[config.mk]
export PLATFORM = asap7
export DESIGN_NAME = fifo_read_streamer
export DESIGN_NICKNAME = d
export VERILOG_FILES = /design/src/rtl/fifo_pkg.sv /design/src/rtl/stream_skid_buffer.sv /design/src/rtl/fifo_read_streamer.sv
export SDC_FILE = /design/constraint.sdc
export NUM_CORES = 1
export LEC_CHECK = 0
export BUFFER_PORTS_ARGS = -buffer_cell BUFx2_ASAP7_75t_R
export CAP_MARGIN = 20
export CORE_MARGIN = 2.5
export CORE_UTILIZATION = 23
export CORNER = TC
export DETAILED_ROUTE_END_ITERATION = 7
export PLACE_DENSITY = 0.52
export SLEW_MARGIN = 30
export SYNTH_ARGS = -nofsm -noshare
export SYNTH_HDL_FRONTEND = slang
export SYNTH_HIERARCHICAL = 1
export SYNTH_MINIMUM_KEEP_SIZE = 0
export SYNTH_SLANG_ARGS = --single-unit
[constraint.sdc]
# times in ps, capacitances in fF
create_clock -name read_clk -period 815 [get_ports read_clk]
set_clock_uncertainty 20 [all_clocks]
set_input_delay 163 -clock read_clk [delete_from_list [all_inputs] [get_ports read_clk]]
set_output_delay 163 -clock read_clk [all_outputs]
set_load 0.5 [all_outputs]
[src/rtl/fifo_pkg.sv]
// Shared definitions for the asynchronous FIFO and its read-side consumers.
package fifo_pkg;

  localparam int FIFO_DATA_WIDTH = 8;
  localparam int FIFO_DEPTH      = 16;

  typedef enum logic [1:0] {
    IDLE   = 2'd0,
    STREAM = 2'd1,
    DRAIN  = 2'd2
  } state_t;

endpackage

[src/rtl/stream_skid_buffer.sv]
// Two-entry FIFO-ordered holding buffer; entry 0 is always the head presented downstream.
module stream_skid_buffer
  import fifo_pkg::*;
#(
  parameter int WIDTH = FIFO_DATA_WIDTH + 1
) (
  input  logic             read_clk,
  input  logic             reset_n,
  input  logic             push,
  input  logic             pop,
  input  logic [WIDTH-1:0] push_data,
  output logic [WIDTH-1:0] head_data,
  output logic             head_valid,
  output logic [1:0]       occupancy
);

  logic [WIDTH-1:0] entry_reg  [2];
  logic [WIDTH-1:0] entry_next [2];
  logic [1:0]       occ_reg;
  logic [1:0]       occ_next;
  logic [1:0]       wr_idx;
  logic             accept;

  always_comb begin
    entry_next = entry_reg;
    // Slot the incoming word lands in, after any same-cycle pop has shifted the buffer.
    wr_idx     = occ_reg - {1'b0, pop};
    accept     = push && !wr_idx[1];
    if (pop) begin
      entry_next[0] = entry_reg[1];
    end
    if (accept) begin
      entry_next[wr_idx[0]] = push_data;
    end
    occ_next = occ_reg + {1'b0, accept} - {1'b0, pop};
  end

  always_ff @(posedge read_clk or negedge reset_n) begin
    if (!reset_n) begin
      entry_reg[0] <= '0;
      entry_reg[1] <= '0;
      occ_reg      <= 2'd0;
    end else begin
      entry_reg <= entry_next;
      occ_reg   <= occ_next;
    end
  end

  assign head_data  = entry_reg[0];
  assign head_valid = (occ_reg != 2'd0);
  assign occupancy  = occ_reg;

endmodule

[src/rtl/fifo_read_streamer.sv]
// Read-side FIFO consumer: issues reads, absorbs the FIFO read latency and streams
// words out through a skid buffer with burst-boundary tagging.
module fifo_read_streamer
  import fifo_pkg::*;
#(
  parameter int DATA_WIDTH  = FIFO_DATA_WIDTH,
  parameter int BURST_LEN   = 16,
  parameter int COUNT_WIDTH = 16
) (
  input  logic                   read_clk,
  input  logic                   reset_n,
  input  logic                   enable,
  input  logic                   fifo_empty,
  input  logic [DATA_WIDTH-1:0]  fifo_read_data,
  output logic                   fifo_read_enable,
  output logic                   out_valid,
  input  logic                   out_ready,
  output logic [DATA_WIDTH-1:0]  out_data,
  output logic                   out_last,
  output logic [COUNT_WIDTH-1:0] words_read,
  output logic                   busy
);

  localparam logic [15:0] BURST_MAX = 16'(BURST_LEN - 1);

  state_t                 state_reg;
  state_t                 state_next;
  logic                   inflight_reg;
  logic [15:0]            burst_cnt_reg;
  logic [COUNT_WIDTH-1:0] words_read_reg;
  logic [1:0]             occupancy;
  logic [2:0]             pending;
  logic                   pop;
  logic                   push;
  logic                   push_last;
  logic [DATA_WIDTH:0]    head_data;

  assign pop       = out_valid & out_ready;
  assign push      = inflight_reg;
  assign push_last = (burst_cnt_reg == BURST_MAX);
  assign pending   = {1'b0, occupancy} + {2'b00, inflight_reg};

  // Counting a same-cycle pop as free space keeps 1 word/cycle without ever overfilling.
  assign fifo_read_enable = (state_reg == STREAM) && !fifo_empty &&
                            (pending < (3'd2 + {2'b00, pop}));

  stream_skid_buffer #(
    .WIDTH(DATA_WIDTH + 1)
  ) u_skid (
    .read_clk  (read_clk),
    .reset_n   (reset_n),
    .push      (push),
    .pop       (pop),
    .push_data ({push_last, fifo_read_data}),
    .head_data (head_data),
    .head_valid(out_valid),
    .occupancy (occupancy)
  );

  assign out_last   = head_data[DATA_WIDTH];
  assign out_data   = head_data[DATA_WIDTH-1:0];
  assign words_read = words_read_reg;
  assign busy       = (state_reg != IDLE);

  always_comb begin
    state_next = state_reg;
    unique case (state_reg)
      IDLE:    if (enable) state_next = STREAM;
      STREAM:  if (!enable) state_next = DRAIN;
      DRAIN: begin
        if (enable) begin
          state_next = STREAM;
        end else if (!inflight_reg && (occupancy == 2'd0)) begin
          state_next = IDLE;
        end
      end
      default: state_next = IDLE;
    endcase
  end

  always_ff @(posedge read_clk or negedge reset_n) begin
    if (!reset_n) begin
      state_reg      <= IDLE;
      inflight_reg   <= 1'b0;
      burst_cnt_reg  <= 16'd0;
      words_read_reg <= '0;
    end else begin
      state_reg    <= state_next;
      inflight_reg <= fifo_read_enable;
      if (push) begin
        burst_cnt_reg <= push_last ? 16'd0 : burst_cnt_reg + 16'd1;
      end
      if (pop) begin
        words_read_reg <= words_read_reg + COUNT_WIDTH'(1);
      end
    end
  end

endmodule

==> results.md, run 1 <==
- Part of the cycle the worst path needs: 0.628
- Total wirelength of the detailed-routed design: 772 um
- Via density per instance: 5.58
- MaxCap Viol Count: 0
- Global Route Usage Sum: 0.0283
- Final cell utilization of the core: 0.281
- Total setup buffers inserted after CTS: 0
- Cell depth of the worst flop-to-flop path: 7
- Post-detailed-route wirelength per cell: 1.70 um
- DP Area: 47.4 um2
- Largest stage delay on the critical path: 100 ps
- Post-Route Setup TNS: 0 ps
- Area occupied by multi-input gates: 16.4 um2
- Area taken by flip-flops and latches: 20.8 um2
- Outcome: finished clean
- Post-synth top flop: DFFASRHQNx1_ASAP7_75t_R
- Most frequent cell after synthesis: DFFASRHQNx1_ASAP7_75t_R
- Placed wire-length estimate after detailed placement: 592 um
- Setup Viol. Count Final: 0
- CP Capture Type: primary output
- Wire length of the first global-routing pass: 1230 um
- Pre-Repair DR Iteration Count: 5
- Fmax: 1950 MHz
- Number of library cell types mapped by synthesis: 29
- Startpoint-to-endpoint class of the critical path: reg -> out
- Top Family by Delay on Critical Path: flip-flops
- Cell area after synthesis: 41.0 um2
- Area of the core: 172 um2
- Hold Path Origin: burst_cnt_reg[4]
- Clock slew seen by the registers of the worst setup and hold paths: 31 ps
- Worst hold slack after final layout: 50.3 ps
- Worst reg-to-reg setup slack: 318 ps
- Total CTS buffers: 5
- Count of endpoints failing hold in the final timing report: 0
- Worst hold path endpoint: burst_cnt_reg[4]
- Via count: 2537
- Fin worst setup slack: 303 ps
- Fraction of layout cells with a size suffix above 1: 0.340
- Critical path data required time: 632 ps
- Slew HR: 0.449
- Ratio of total power to cell area: 5670 mW/mm2
- First-iteration detailed-routing DRC count: 58
- Final Max Slew Viols: 0
- Worst path depth: 6
- Largest driver fanout on the critical path: 9
- Bufs on Longest Clock Path: 2
- Starting density of the core: 0.238
- Clock H-tree levels: 2
- Pin count of the biggest net entering global routing: 56
- Maximum vdd drop: 1.52 mV
- Die boundary height: 18.4 um
- Syn Inst Count: 275
- FP Rows: 48
- # resized after CTS: 0
- TritonCTS clock tree: done
- Setup repair after global routing missed its margin: no
- Leakage: 32.2 nW
- Library cell contributing the largest single delay on the critical path: DFFASRHQNx1_ASAP7_75t_R
- Type of element launching the critical path: register
- CTS root buf: BUFx4_ASAP7_75t_R
- Post-synthesis async set-or-reset flop share: 1.00
- Number of global-route vias before repair: 2317
- Cell taking the most area after synthesis: DFFASRHQNx1_ASAP7_75t_R
- Crit path buf inv count: 1
- Post-place setup slack: 282 ps
- Arrival time reported for the critical path endpoint: 329 ps
- Class of the tightest hold or removal check: reg -> reg
- Sequential element share of the synthesized area: 0.508
- Count of antenna-violating nets left after detailed routing: 0
- Clock network latency to the later pin of the worst-skew pair: 60 ps
- Flip-flop and latch count after synthesis: 55
- Worst slew pin tran: 176 ps
- Remaining global-route overflow: 0
- Post-layout min period: 512 ps
- Horizontal extent of the die: 18.4 um
- Diode insertion count for antenna repair: 0
- Critical Path, Cell by Cell: NAND2x1, NAND2x1, OA21x2, OAI21x1, AND3x1, BUFx2
- Final weighted congestion of routability-driven global placement: 0.507
- Area share of the leading cell type in the synthesized netlist: 0.508
- Post-route DRC: 0
- Layout Area Growth over Synthesis: 17.7%
- Filler instances: 785
- Syn_area_per_cell: 0.149 um2
- Most frequent CP cell: NAND2x1_ASAP7_75t_R
- Top cells by area in the synthesized netlist: DFFASRHQNx1_ASAP7_75t_R 51%, XNOR2x2_ASAP7_75t_R 5.5%, INVx1_ASAP7_75t_R 4.8%
- Endpoint of the worst-slack reg-to-reg timing path: u_skid/entry_reg[0]
- Count of synthesis-stage warnings from yosys: 33
- Number of instances on the worst hold path: 1
- Synth cell count leaders: 55 x DFFASRHQNx1_ASAP7_75t_R, 45 x INVx1_ASAP7_75t_R, 17 x AND2x2_ASAP7_75t_R, 17 x OR3x1_ASAP7_75t_R, 14 x XNOR2x2_ASAP7_75t_R
- Final cell area excluding filler cells: 48.3 um2
- I/O pins: 41
- Port-buffer cells: 40
- Die outline area: 337 um2
- Origin of the critical flop-to-flop path: u_skid/occupancy[0]
- Final #Nets: 371
- Post-cts hold buffer count: 0
- Sinks on Clock Net: 55
layout make-up:
type | count | share of cell area
repair buffers | 40 | 0.0607
inverters | 46 | 0.0429
tie cells | 55 | 0.0498
multi-input cells | 155 | 0.339
clock buffers | 6 | 0.0142
clock inverters | 2 | 0.00392
flip-flops and latches | 55 | 0.432
well taps | 96 | 0.0580
report_power, final:
part / switching [mW] / internal (mW) / leakage [nW]
logic: 0.0455 / 0.0646 / 22.0
registers: 0.0201 / 0.100 / 9.16
clock network: 0.0266 / 0.0167 / 1.07
per-stage QoR:
step / total power, mW / cells
floorplan: 0.217 / 328
global placement: 0.234 / 447
detailed placement: 0.235 / 447
CTS: 0.277 / 455
global route: 0.287 / 455
finish: 0.274 / 455
worst max path at each step:
stage / from / end / slack, ps
finish: u_skid/occupancy[0] / fifo_read_enable / 303
global route: u_skid/occupancy[0] / fifo_read_enable / 285
CTS: u_skid/occupancy[0] / fifo_read_enable / 298
detailed placement: out_ready / u_skid/entry_reg[8] / 282
global placement: out_ready / u_skid/entry_reg[8] / 291
floorplan: out_ready / fifo_read_enable / 377
logic make-up after synthesis:
family,count (synthesis),share of synthesized area
buffers and inverters,63,0.0909
and+or+nand+nor,84,0.187
DFF,55,0.508
xor gates and xnor gates,25,0.0980
other,2,0.00213
AOI/OAI and AO/OA,46,0.114
per-layer routing:
| metal | part of all wire | vias up | wire length [um] | GRT usage |
|---|---|---|---|---|
| M1 | - | 973 | - | - |
| M2 | 0.42 | 1433 | 328 | 0.0658 |
| M3 | 0.45 | 111 | 348 | 0.0506 |
| M4 | 0.098 | 20 | 76 | 0.0150 |
| M5 | 0.023 | 0 | 18 | 0.00707 |
| M6 | 0 | 0 | 0 | 0 |
| M7 | 0 | - | 0 | 0 |
layout by cell type (no fill, tap or decap):
cell type / count
AND3x1_ASAP7_75t_R: 12
BUFx4_ASAP7_75t_R: 5
AO32x1_ASAP7_75t_R: 1
AO21x2_ASAP7_75t_R: 8
INVx4_ASAP7_75t_R: 1
AND2x2_ASAP7_75t_R: 17
NAND2x1_ASAP7_75t_R: 12
INVx1_ASAP7_75t_R: 45
AND4x1_ASAP7_75t_R: 3
AO21x1_ASAP7_75t_R: 13
XNOR2x1_ASAP7_75t_R: 1
NOR2x1_ASAP7_75t_R: 4
OA21x2_ASAP7_75t_R: 13
XOR2x2_ASAP7_75t_R: 10
OR3x1_ASAP7_75t_R: 17
TIEHIx1_ASAP7_75t_R: 55
NAND2x2_ASAP7_75t_R: 2
BUFx2_ASAP7_75t_R: 39
OAI21x1_ASAP7_75t_R: 9
OA211x2_ASAP7_75t_R: 1
AOI21x1_ASAP7_75t_R: 1
DFFASRHQNx1_ASAP7_75t_R: 55
OR4x1_ASAP7_75t_R: 8
OR3x2_ASAP7_75t_R: 1
INVx5_ASAP7_75t_R: 2
OR5x1_ASAP7_75t_R: 1
OR2x2_ASAP7_75t_R: 7
BUFx3_ASAP7_75t_R: 1
XNOR2x2_ASAP7_75t_R: 14
BUFx8_ASAP7_75t_R: 1
No activity file was read; power rests on OpenSTA's default activity.
==> run 2: changes to the inputs <==
ABC_AREA = 1   (was not set)
clock period = 470 ps   (was 815 ps; I/O delays follow)
==> run 2 against run 1 <==
  * Critical path depth down 1
  * Final cell count is 28% higher
  * Sequential cell count did not move
  * First-iteration DRC count rose by 14%
  * Design area rose by 27%
  * Critical endpoint unchanged
  * Largest cell class is now multi-input combinational cells
==> results.md, run 2 <==
- Final #Nets: 485 (was 371)
- Starting density of the core: 0.239 (was 0.238)
- TritonCTS clock tree: done (unchanged)
- Arrival time reported for the critical path endpoint: 311 ps (was 329 ps)
- Area share of the leading cell type in the synthesized netlist: 0.386 (was 0.508)
- Final weighted congestion of routability-driven global placement: 0.518 (was 0.507)
- Layout Area Growth over Synthesis: 13.3% (was 17.7%)
- MaxCap Viol Count: 0 (unchanged)
- Slew HR: 0.454 (was 0.449)
- Final Max Slew Viols: 0 (unchanged)
- Class of the tightest hold or removal check: in -> reg (was reg -> reg)
- # resized after CTS: 0 (unchanged)
- Combinational Power Share: 0.511 (was 0.402)
- Fmax: 2350 MHz
- Remaining global-route overflow: 0 (unchanged)
- Worst hold slack after final layout: 30.4 ps (was 50.3 ps)
- Type of element launching the critical path: register (unchanged)
- Post-synthesis async set-or-reset flop share: 1.00 (unchanged)
- Flip-flop and latch count after synthesis: 55 (unchanged)
- FP Rows: 55 (was 48)
- Pre-Repair DR Iteration Count: 2 (was 5)
- M2 wire length: 452 um (was 328 um)
- Clock H-tree levels: 2 (unchanged)
- Sequential element share of the synthesized area: 0.386 (was 0.508)
- Pin count of the biggest net entering global routing: 39 (was 56)
- Cell Count Post-Placement: 575 (was 447)
- Post-layout min period: 425 ps
- CP Capture Type: primary output (unchanged)
- Setup Viol. Count Final: 0 (unchanged)
- Die boundary height: 20.3 um (was 18.4 um)
- Bufs on Longest Clock Path: 2 (unchanged)
- Count of endpoints failing hold in the final timing report: 0 (unchanged)
- Wire length of the first global-routing pass: 1690 um (was 1230 um)
- Setup repair after global routing missed its margin: no (unchanged)
- Post-detailed-route wirelength per cell: 1.81 um (was 1.70 um)
- Area of the core: 226 um2 (was 172 um2)
- Synth cell count leaders: 64 x NOR2x1_ASAP7_75t_R, 61 x INVx1_ASAP7_75t_R, 55 x DFFASRHQNx1_ASAP7_75t_R, 29 x OAI21x1_ASAP7_75t_R, 27 x NAND2x1_ASAP7_75t_R (was 55 x DFFASRHQNx1_ASAP7_75t_R, 45 x INVx1_ASAP7_75t_R, 17 x AND2x2_ASAP7_75t_R, 17 x OR3x1_ASAP7_75t_R, 14 x XNOR2x2_ASAP7_75t_R)
- Post-Route Setup TNS: 0 ps (unchanged)
- Post-synth top flop: DFFASRHQNx1_ASAP7_75t_R (unchanged)
- Sw Pwr: 250 uW (was 92.2 uW)
- Syn Inst Count: 388 (was 275)
- Critical path data required time: 356 ps (was 632 ps)
- Port-buffer cells: 40 (unchanged)
- Length of routed M3 wiring: 471 um (was 348 um)
- Cell area after synthesis: 54.0 um2 (was 41.0 um2)
- Most frequent cell after synthesis: NOR2x1_ASAP7_75t_R (was DFFASRHQNx1_ASAP7_75t_R)
- Clock slew seen by the registers of the worst setup and hold paths: 30 ps (was 31 ps)
- Cell taking the most area after synthesis: DFFASRHQNx1_ASAP7_75t_R (unchanged)
- Critical Path, Cell by Cell: NAND2x1, AND2x4, INVx1, AOI211x1, BUFx2 (was NAND2x1, NAND2x1, OA21x2, OAI21x1, AND3x1, BUFx2)
- Count of antenna-violating nets left after detailed routing: 0 (unchanged)
- Via count: 3239 (was 2537)
- Routed length on M4: 116 um (was 76 um)
- Post-place setup slack: 76.3 ps (was 282 ps)
- Horizontal extent of the die: 20.3 um (was 18.4 um)
- I/O pins: 41 (unchanged)
- Number of global-route vias before repair: 3217 (was 2317)
- Total wirelength of the detailed-routed design: 1060 um (was 772 um)
- Post-cts hold buffer count: 0 (unchanged)
- Clock share of power: 0.126 (was 0.158)
- Worst slew pin tran: 175 ps (was 176 ps)
- Ratio of total power to cell area: 8590 mW/mm2 (was 5670 mW/mm2)
- Most common cell after layout, fill and taps aside: NOR2x1_ASAP7_75t_R
- Largest driver fanout on the critical path: 20 (was 9)
- Fin worst setup slack: 44.5 ps (was 303 ps)
- Count of synthesis-stage warnings from yosys: 33 (unchanged)
- Most frequent cells in the layout: 64 x NOR2x1_ASAP7_75t_R, 61 x INVx1_ASAP7_75t_R, 55 x DFFASRHQNx1_ASAP7_75t_R, 55 x TIEHIx1_ASAP7_75t_R, 41 x BUFx2_ASAP7_75t_R (was 55 x DFFASRHQNx1_ASAP7_75t_R, 55 x TIEHIx1_ASAP7_75t_R, 45 x INVx1_ASAP7_75t_R)
- Filler instances: 1047 (was 785)
- Syn_area_per_cell: 0.139 um2 (was 0.149 um2)
- Top cells by area in the synthesized netlist: DFFASRHQNx1_ASAP7_75t_R 39%, NOR2x1_ASAP7_75t_R 10%, OAI21x1_ASAP7_75t_R 6.3% (was DFFASRHQNx1_ASAP7_75t_R 51%, XNOR2x2_ASAP7_75t_R 5.5%, INVx1_ASAP7_75t_R 4.8%)
- Library cell contributing the largest single delay on the critical path: DFFASRHQNx1_ASAP7_75t_R (unchanged)
- Clock network latency to the later pin of the worst-skew pair: 60 ps (about the same)
- Final cell utilization of the core: 0.271 (was 0.281)
- Die outline area: 413 um2 (was 337 um2)
- Part of the cycle the worst path needs: 0.905
- Startpoint-to-endpoint class of the critical path: reg -> out (unchanged)
- Diode insertion count for antenna repair: 0 (unchanged)
- Fraction of layout cells with a size suffix above 1: 0.256 (was 0.340)
- First-iteration detailed-routing DRC count: 66 (was 58)
- Global Route Usage Sum: 0.0323 (was 0.0283)
- Leakage: 39.3 nW (was 32.2 nW)
- Total CTS buffers: 5 (unchanged)
- Outcome: finished clean (unchanged)
- Maximum vdd drop: 1.97 mV (was 1.52 mV)
- Post-route DRC: 0 (unchanged)
- Sinks on Clock Net: 55 (unchanged)
- CTS root buf: BUFx4_ASAP7_75t_R (unchanged)
- Reg power frac: 0.363 (was 0.440)
- Total setup buffers inserted after CTS: 0 (unchanged)
- Sw Ratio: 0.476 (was 0.337)
- Largest stage delay on the critical path: 90 ps (was 100 ps)
- Final instance count without filler cells: 582 (was 455)
- Placed wire-length estimate after detailed placement: 810 um (was 592 um)
- Internal cell power: 275 uW (was 182 uW)
- Number of library cell types mapped by synthesis: 30 (was 29)
- Via density per instance: 5.57 (was 5.58)
==> run 2: through the flow <==
stage	area [um2]	total power, mW
floorplan	56.3	0.445
global placement	60.5	0.465
detailed placement	60.5	0.467
CTS	61.2	0.533
global route	61.2	0.554
finish	61.2	0.525
==> run 2: worst paths after layout <==
| path | start | to | slack (ps) | cells after the start |
|---|---|---|---|---|
| max reg2reg | u_skid/occupancy[0] | u_skid/head_data[2] | 75 | 7 |
| max in group asynchronous | reset_n | u_skid/entry_reg[8] | 288 | 2 |
| min reg2reg | words_read[14] | words_read[14] | 44 | 1 |
| min | enable | state_reg[0] | 30 | 2 |
| max | u_skid/occupancy[0] | fifo_read_enable | 45 | 5 |
| min in group asynchronous | reset_n | burst_cnt_reg[15] | 42 | 1 |
==> run 2: cells by family (layout without fill, tap and decap cells) <==
kind of cell	count (synthesis)	after routing	share of synthesized area
compound gates	48	48	0.103
buf+inv	84	115	0.0932
simple gates	178	178	0.352
flops	55	55	0.386
xor+xnor	21	21	0.0635
other cells	2	55	0.00162
==> run 2: final cells by class <==
| class | instances | area, um2 | area share |
|---|---|---|---|
| Clock inverter | 1 | 0.0729 | 0.00119 |
| Tap cell | 110 | 3.21 | 0.0524 |
| Sequential cell | 55 | 20.8 | 0.341 |
| Tie cell | 55 | 2.41 | 0.0393 |
| Inverter | 66 | 2.96 | 0.0484 |
| Clock buffer | 6 | 0.583 | 0.00953 |
| Timing Repair Buffer | 42 | 3.09 | 0.0505 |
| Multi-Input combinational cell | 247 | 28.0 | 0.458 |
==> run 2: power by group through the flow <==
stage	Clock (mW)	Combinational, mW	Sequential [mW]
after floorplan	0	0.259	0.187
after global placement	0	0.270	0.195
after detailed placement	0	0.272	0.195
after CTS	0.0685	0.273	0.191
after global routing	0.0730	0.287	0.194
final	0.0662	0.269	0.190
==> run 2: worst max-delay path: cells and delay by family (launching register included) <==
kind / cells / cell delay, ps
and+or+nand+nor: 2 / 68
AOI/OAI and AO/OA: 1 / 32
buffers and inverters: 2 / 58
DFF: 1 / 90
==> run 2: metal layers <==
layer / share of wire / GRT usage
M2: 0.43 / 0.0721
M4: 0.11 / 0.0224
M3: 0.45 / 0.0581
M5: 0.015 / 0.00590
M6: 0 / 0
M7: 0 / 0
==> run 3: changes to the inputs <==
CTS_CLUSTER_SIZE = 30   (was not set)
PLACE_DENSITY = 0.44   (was 0.52)
clock period = 340 ps   (was 470 ps; I/O delays follow)
==> run 3 against run 2 <==
  * Design area is 2.6% higher
  * First-iteration DRC count is 38% lower
  * Global-route usage is 0.13 points higher
  * Final cell count is 2.2% higher
  * Clock power is 69% higher
  * Total power is 48% higher
  * Setup slack worse by 34 ps
  * Die area stayed put
  * Routed wire length is 3.3% higher
  * Core utilization is 0.70 points higher
  * Non-clock buffer count is 12 higher
  * Sequential cell count stayed put
  * Largest cell class unchanged
  * Largest power group unchanged
==> results.md, run 3 (synthesized netlist as in run 2, its figures left out) <==
- Outcome: finished clean (unchanged)
- Reg power frac: 0.328 (was 0.363)
- TritonCTS clock tree: done (unchanged)
- Worst Setup SP: u_skid/occupancy[0] (unchanged)
- Setup repair after global routing missed its margin: no (unchanged)
- Placed wire-length estimate after detailed placement: 824 um (was 810 um)
- CTS root buf: BUFx4_ASAP7_75t_R (unchanged)
- Clock H-tree levels: 2 (unchanged)
- Port-buffer cells: 40 (unchanged)
- Clock share of power: 0.143 (was 0.126)
- Pin count of the biggest net entering global routing: 31 (was 39)
- Via density per instance: 5.46 (was 5.57)
- Die boundary height: 20.3 um (unchanged)
- Pre-Repair DR Iteration Count: 4 (was 2)
- Count of antenna-violating nets left after detailed routing: 0 (unchanged)
- Largest stage delay on the critical path: 71 ps (was 90 ps)
- Area of the core: 226 um2 (unchanged)
- Post-route DRC: 0 (unchanged)
- Via count: 3248 (was 3239)
- Final weighted congestion of routability-driven global placement: 0.514 (was 0.518)
- Count of endpoints failing hold in the final timing report: 0 (unchanged)
- Origin of the critical flop-to-flop path: u_skid/occupancy[0] (unchanged)
- Largest driver fanout on the critical path: 4 (was 20)
- Total wirelength of the detailed-routed design: 1090 um (was 1060 um)
- Starting density of the core: 0.239 (unchanged)
- Critical Path, Cell by Cell: BUFx3, INVx2, AO21x1, AOI211x1, BUFx2 (was NAND2x1, AND2x4, INVx1, AOI211x1, BUFx2)
- Fin worst setup slack: 10.9 ps (was 44.5 ps)
- Sw Ratio: 0.455 (was 0.476)
- Sw Pwr: 355 uW (was 250 uW)
- Horizontal extent of the die: 20.3 um (unchanged)
- Total CTS buffers: 5 (unchanged)
- I/O pins: 41 (unchanged)
- Worst slew pin tran: 126 ps (was 175 ps)
- Clock network latency to the later pin of the worst-skew pair: 61 ps (was 60 ps)
- Bufs on Longest Clock Path: 2 (unchanged)
- Internal cell power: 424 uW (was 275 uW)
- Setup Viol. Count Final: 0 (unchanged)
- Ratio of total power to cell area: 12400 mW/mm2 (was 8590 mW/mm2)
- Most common cell after layout, fill and taps aside: NOR2x1_ASAP7_75t_R (unchanged)
- Library cell contributing the largest single delay on the critical path: DFFASRHQNx1_ASAP7_75t_R (unchanged)
- CP Capture Type: primary output (unchanged)
- Sinks on Clock Net: 55 (unchanged)
- Fmax: 3040 MHz
- Final #Nets: 497 (was 485)
- Total power of the final layout: 779 uW (was 525 uW)
- Post-place setup slack: 19.0 ps (was 76.3 ps)
- Number of global-route vias before repair: 3283 (was 3217)
- Post-detailed-route wirelength per cell: 1.83 um (was 1.81 um)
- Diode insertion count for antenna repair: 0 (unchanged)
- Leakage: 41.6 nW (was 39.3 nW)
- Post-Route Setup TNS: 0 ps (unchanged)
- Combinational Power Share: 0.528 (was 0.511)
- Arrival time reported for the critical path endpoint: 241 ps (was 311 ps)
- Wire length of the first global-routing pass: 1750 um (was 1690 um)
- Class of the tightest hold or removal check: in -> reg (unchanged)
- Filler instances: 1067 (was 1047)
- Clock slew seen by the registers of the worst setup and hold paths: 32 ps (was 30 ps)
- Part of the cycle the worst path needs: 0.968
- Global Route Usage Sum: 0.0336 (was 0.0323)
- Fraction of layout cells with a size suffix above 1: 0.282 (was 0.256)
- Maximum vdd drop: 2.82 mV (was 1.97 mV)
- Remaining global-route overflow: 0 (unchanged)
- First-iteration detailed-routing DRC count: 41 (was 66)
- MaxCap Viol Count: 0 (unchanged)
- Hold Path Origin: enable (unchanged)
- Startpoint-to-endpoint class of the critical path: reg -> out (unchanged)
- Most frequent cells in the layout: 64 x NOR2x1_ASAP7_75t_R, 58 x INVx1_ASAP7_75t_R, 55 x DFFASRHQNx1_ASAP7_75t_R, 55 x TIEHIx1_ASAP7_75t_R, 42 x BUFx2_ASAP7_75t_R (was 64 x NOR2x1_ASAP7_75t_R, 61 x INVx1_ASAP7_75t_R, 55 x DFFASRHQNx1_ASAP7_75t_R, 55 x TIEHIx1_ASAP7_75t_R, 41 x BUFx2_ASAP7_75t_R)
- Layout Area Growth over Synthesis: 16.3% (was 13.3%)
- Post-layout min period: 329 ps
- Type of element launching the critical path: register (unchanged)
- Final Max Slew Viols: 0 (unchanged)
- Critical path data required time: 252 ps (was 356 ps)
- Die outline area: 413 um2 (unchanged)
- Slew HR: 0.606 (was 0.454)
- FP Rows: 55 (unchanged)
-- run 3: path summary, 6_finish.rpt --
path | end | cells past startpoint | slack, ps
min in group asynchronous | burst_cnt_reg[6] | 2 | 14
max in group asynchronous | words_read[8] | 3 | 194
worst max-delay path | fifo_read_enable | 5 | 11
worst max register to register | u_skid/head_data[0] | 8 | 16
worst min register to register | burst_cnt_reg[3] | 1 | 46
worst min-delay path | state_reg[0] | 2 | 6
-- run 3: worst max-delay path: cells and delay by family (launching register included) --
family / cells / cell delay (ps)
DFF: 1 / 71
buffers and inverters: 3 / 65
AOI/OAI and AO/OA: 2 / 42
-- run 3: final cells by class --
type | instances | area (um2) | share of cell area
clock buffers | 8 | 0.933 | 0.0149
tie cells | 55 | 2.41 | 0.0383
multi-input cells | 247 | 28.0 | 0.447
inverters | 66 | 3.00 | 0.0479
repair buffers | 54 | 4.33 | 0.0690
well taps | 110 | 3.21 | 0.0511
flip-flops and latches | 55 | 20.8 | 0.332
-- run 3: layer usage --
| layer | vias up | global-route usage | routed length, um | part of all wire |
|---|---|---|---|---|
| M1 | 1301 | - | - | - |
| M2 | 1819 | 0.0723 | 444 | 0.41 |
| M3 | 104 | 0.0619 | 488 | 0.45 |
| M4 | 24 | 0.0194 | 116 | 0.11 |
| M5 | 0 | 0.0113 | 42 | 0.038 |
| M6 | 0 | 0 | 0 | 0 |
| M7 | - | 0 | 0 | 0 |
-- run 3: per-stage QoR --
stage	hold slack, ps	std cells	utilization	cell area (um2)
3_5_place_dp	47.7	581	0.270	61.2
5_1_grt	0.862	595	0.278	62.8
4_1_cts	0.389	592	0.276	62.4
6_report	5.51	595	0.278	62.8
3_3_place_gp	46.3	581	0.270	61.2
2_1_floorplan	26.8	441	-	56.3
-- run 3: power groups by stage --
stage | combinational [mW] | sequential (mW) | clock (mW)
floorplan | 0.358 | 0.258 | 0
global placement | 0.390 | 0.263 | 0
detailed placement | 0.394 | 0.263 | 0
CTS | 0.405 | 0.257 | 0.115
global route | 0.439 | 0.259 | 0.121
finish | 0.412 | 0.256 | 0.112
-- run 3: repair_timing --
action / CTS / global route
endpoints found under the setup margin: 1 / 4
hold buffers: 0 / 1
pin swaps: 2 / 1
endpoints found under the hold margin: 0 / 6
gates resized for setup: 3 / 2
setup buffers: 3 / 2
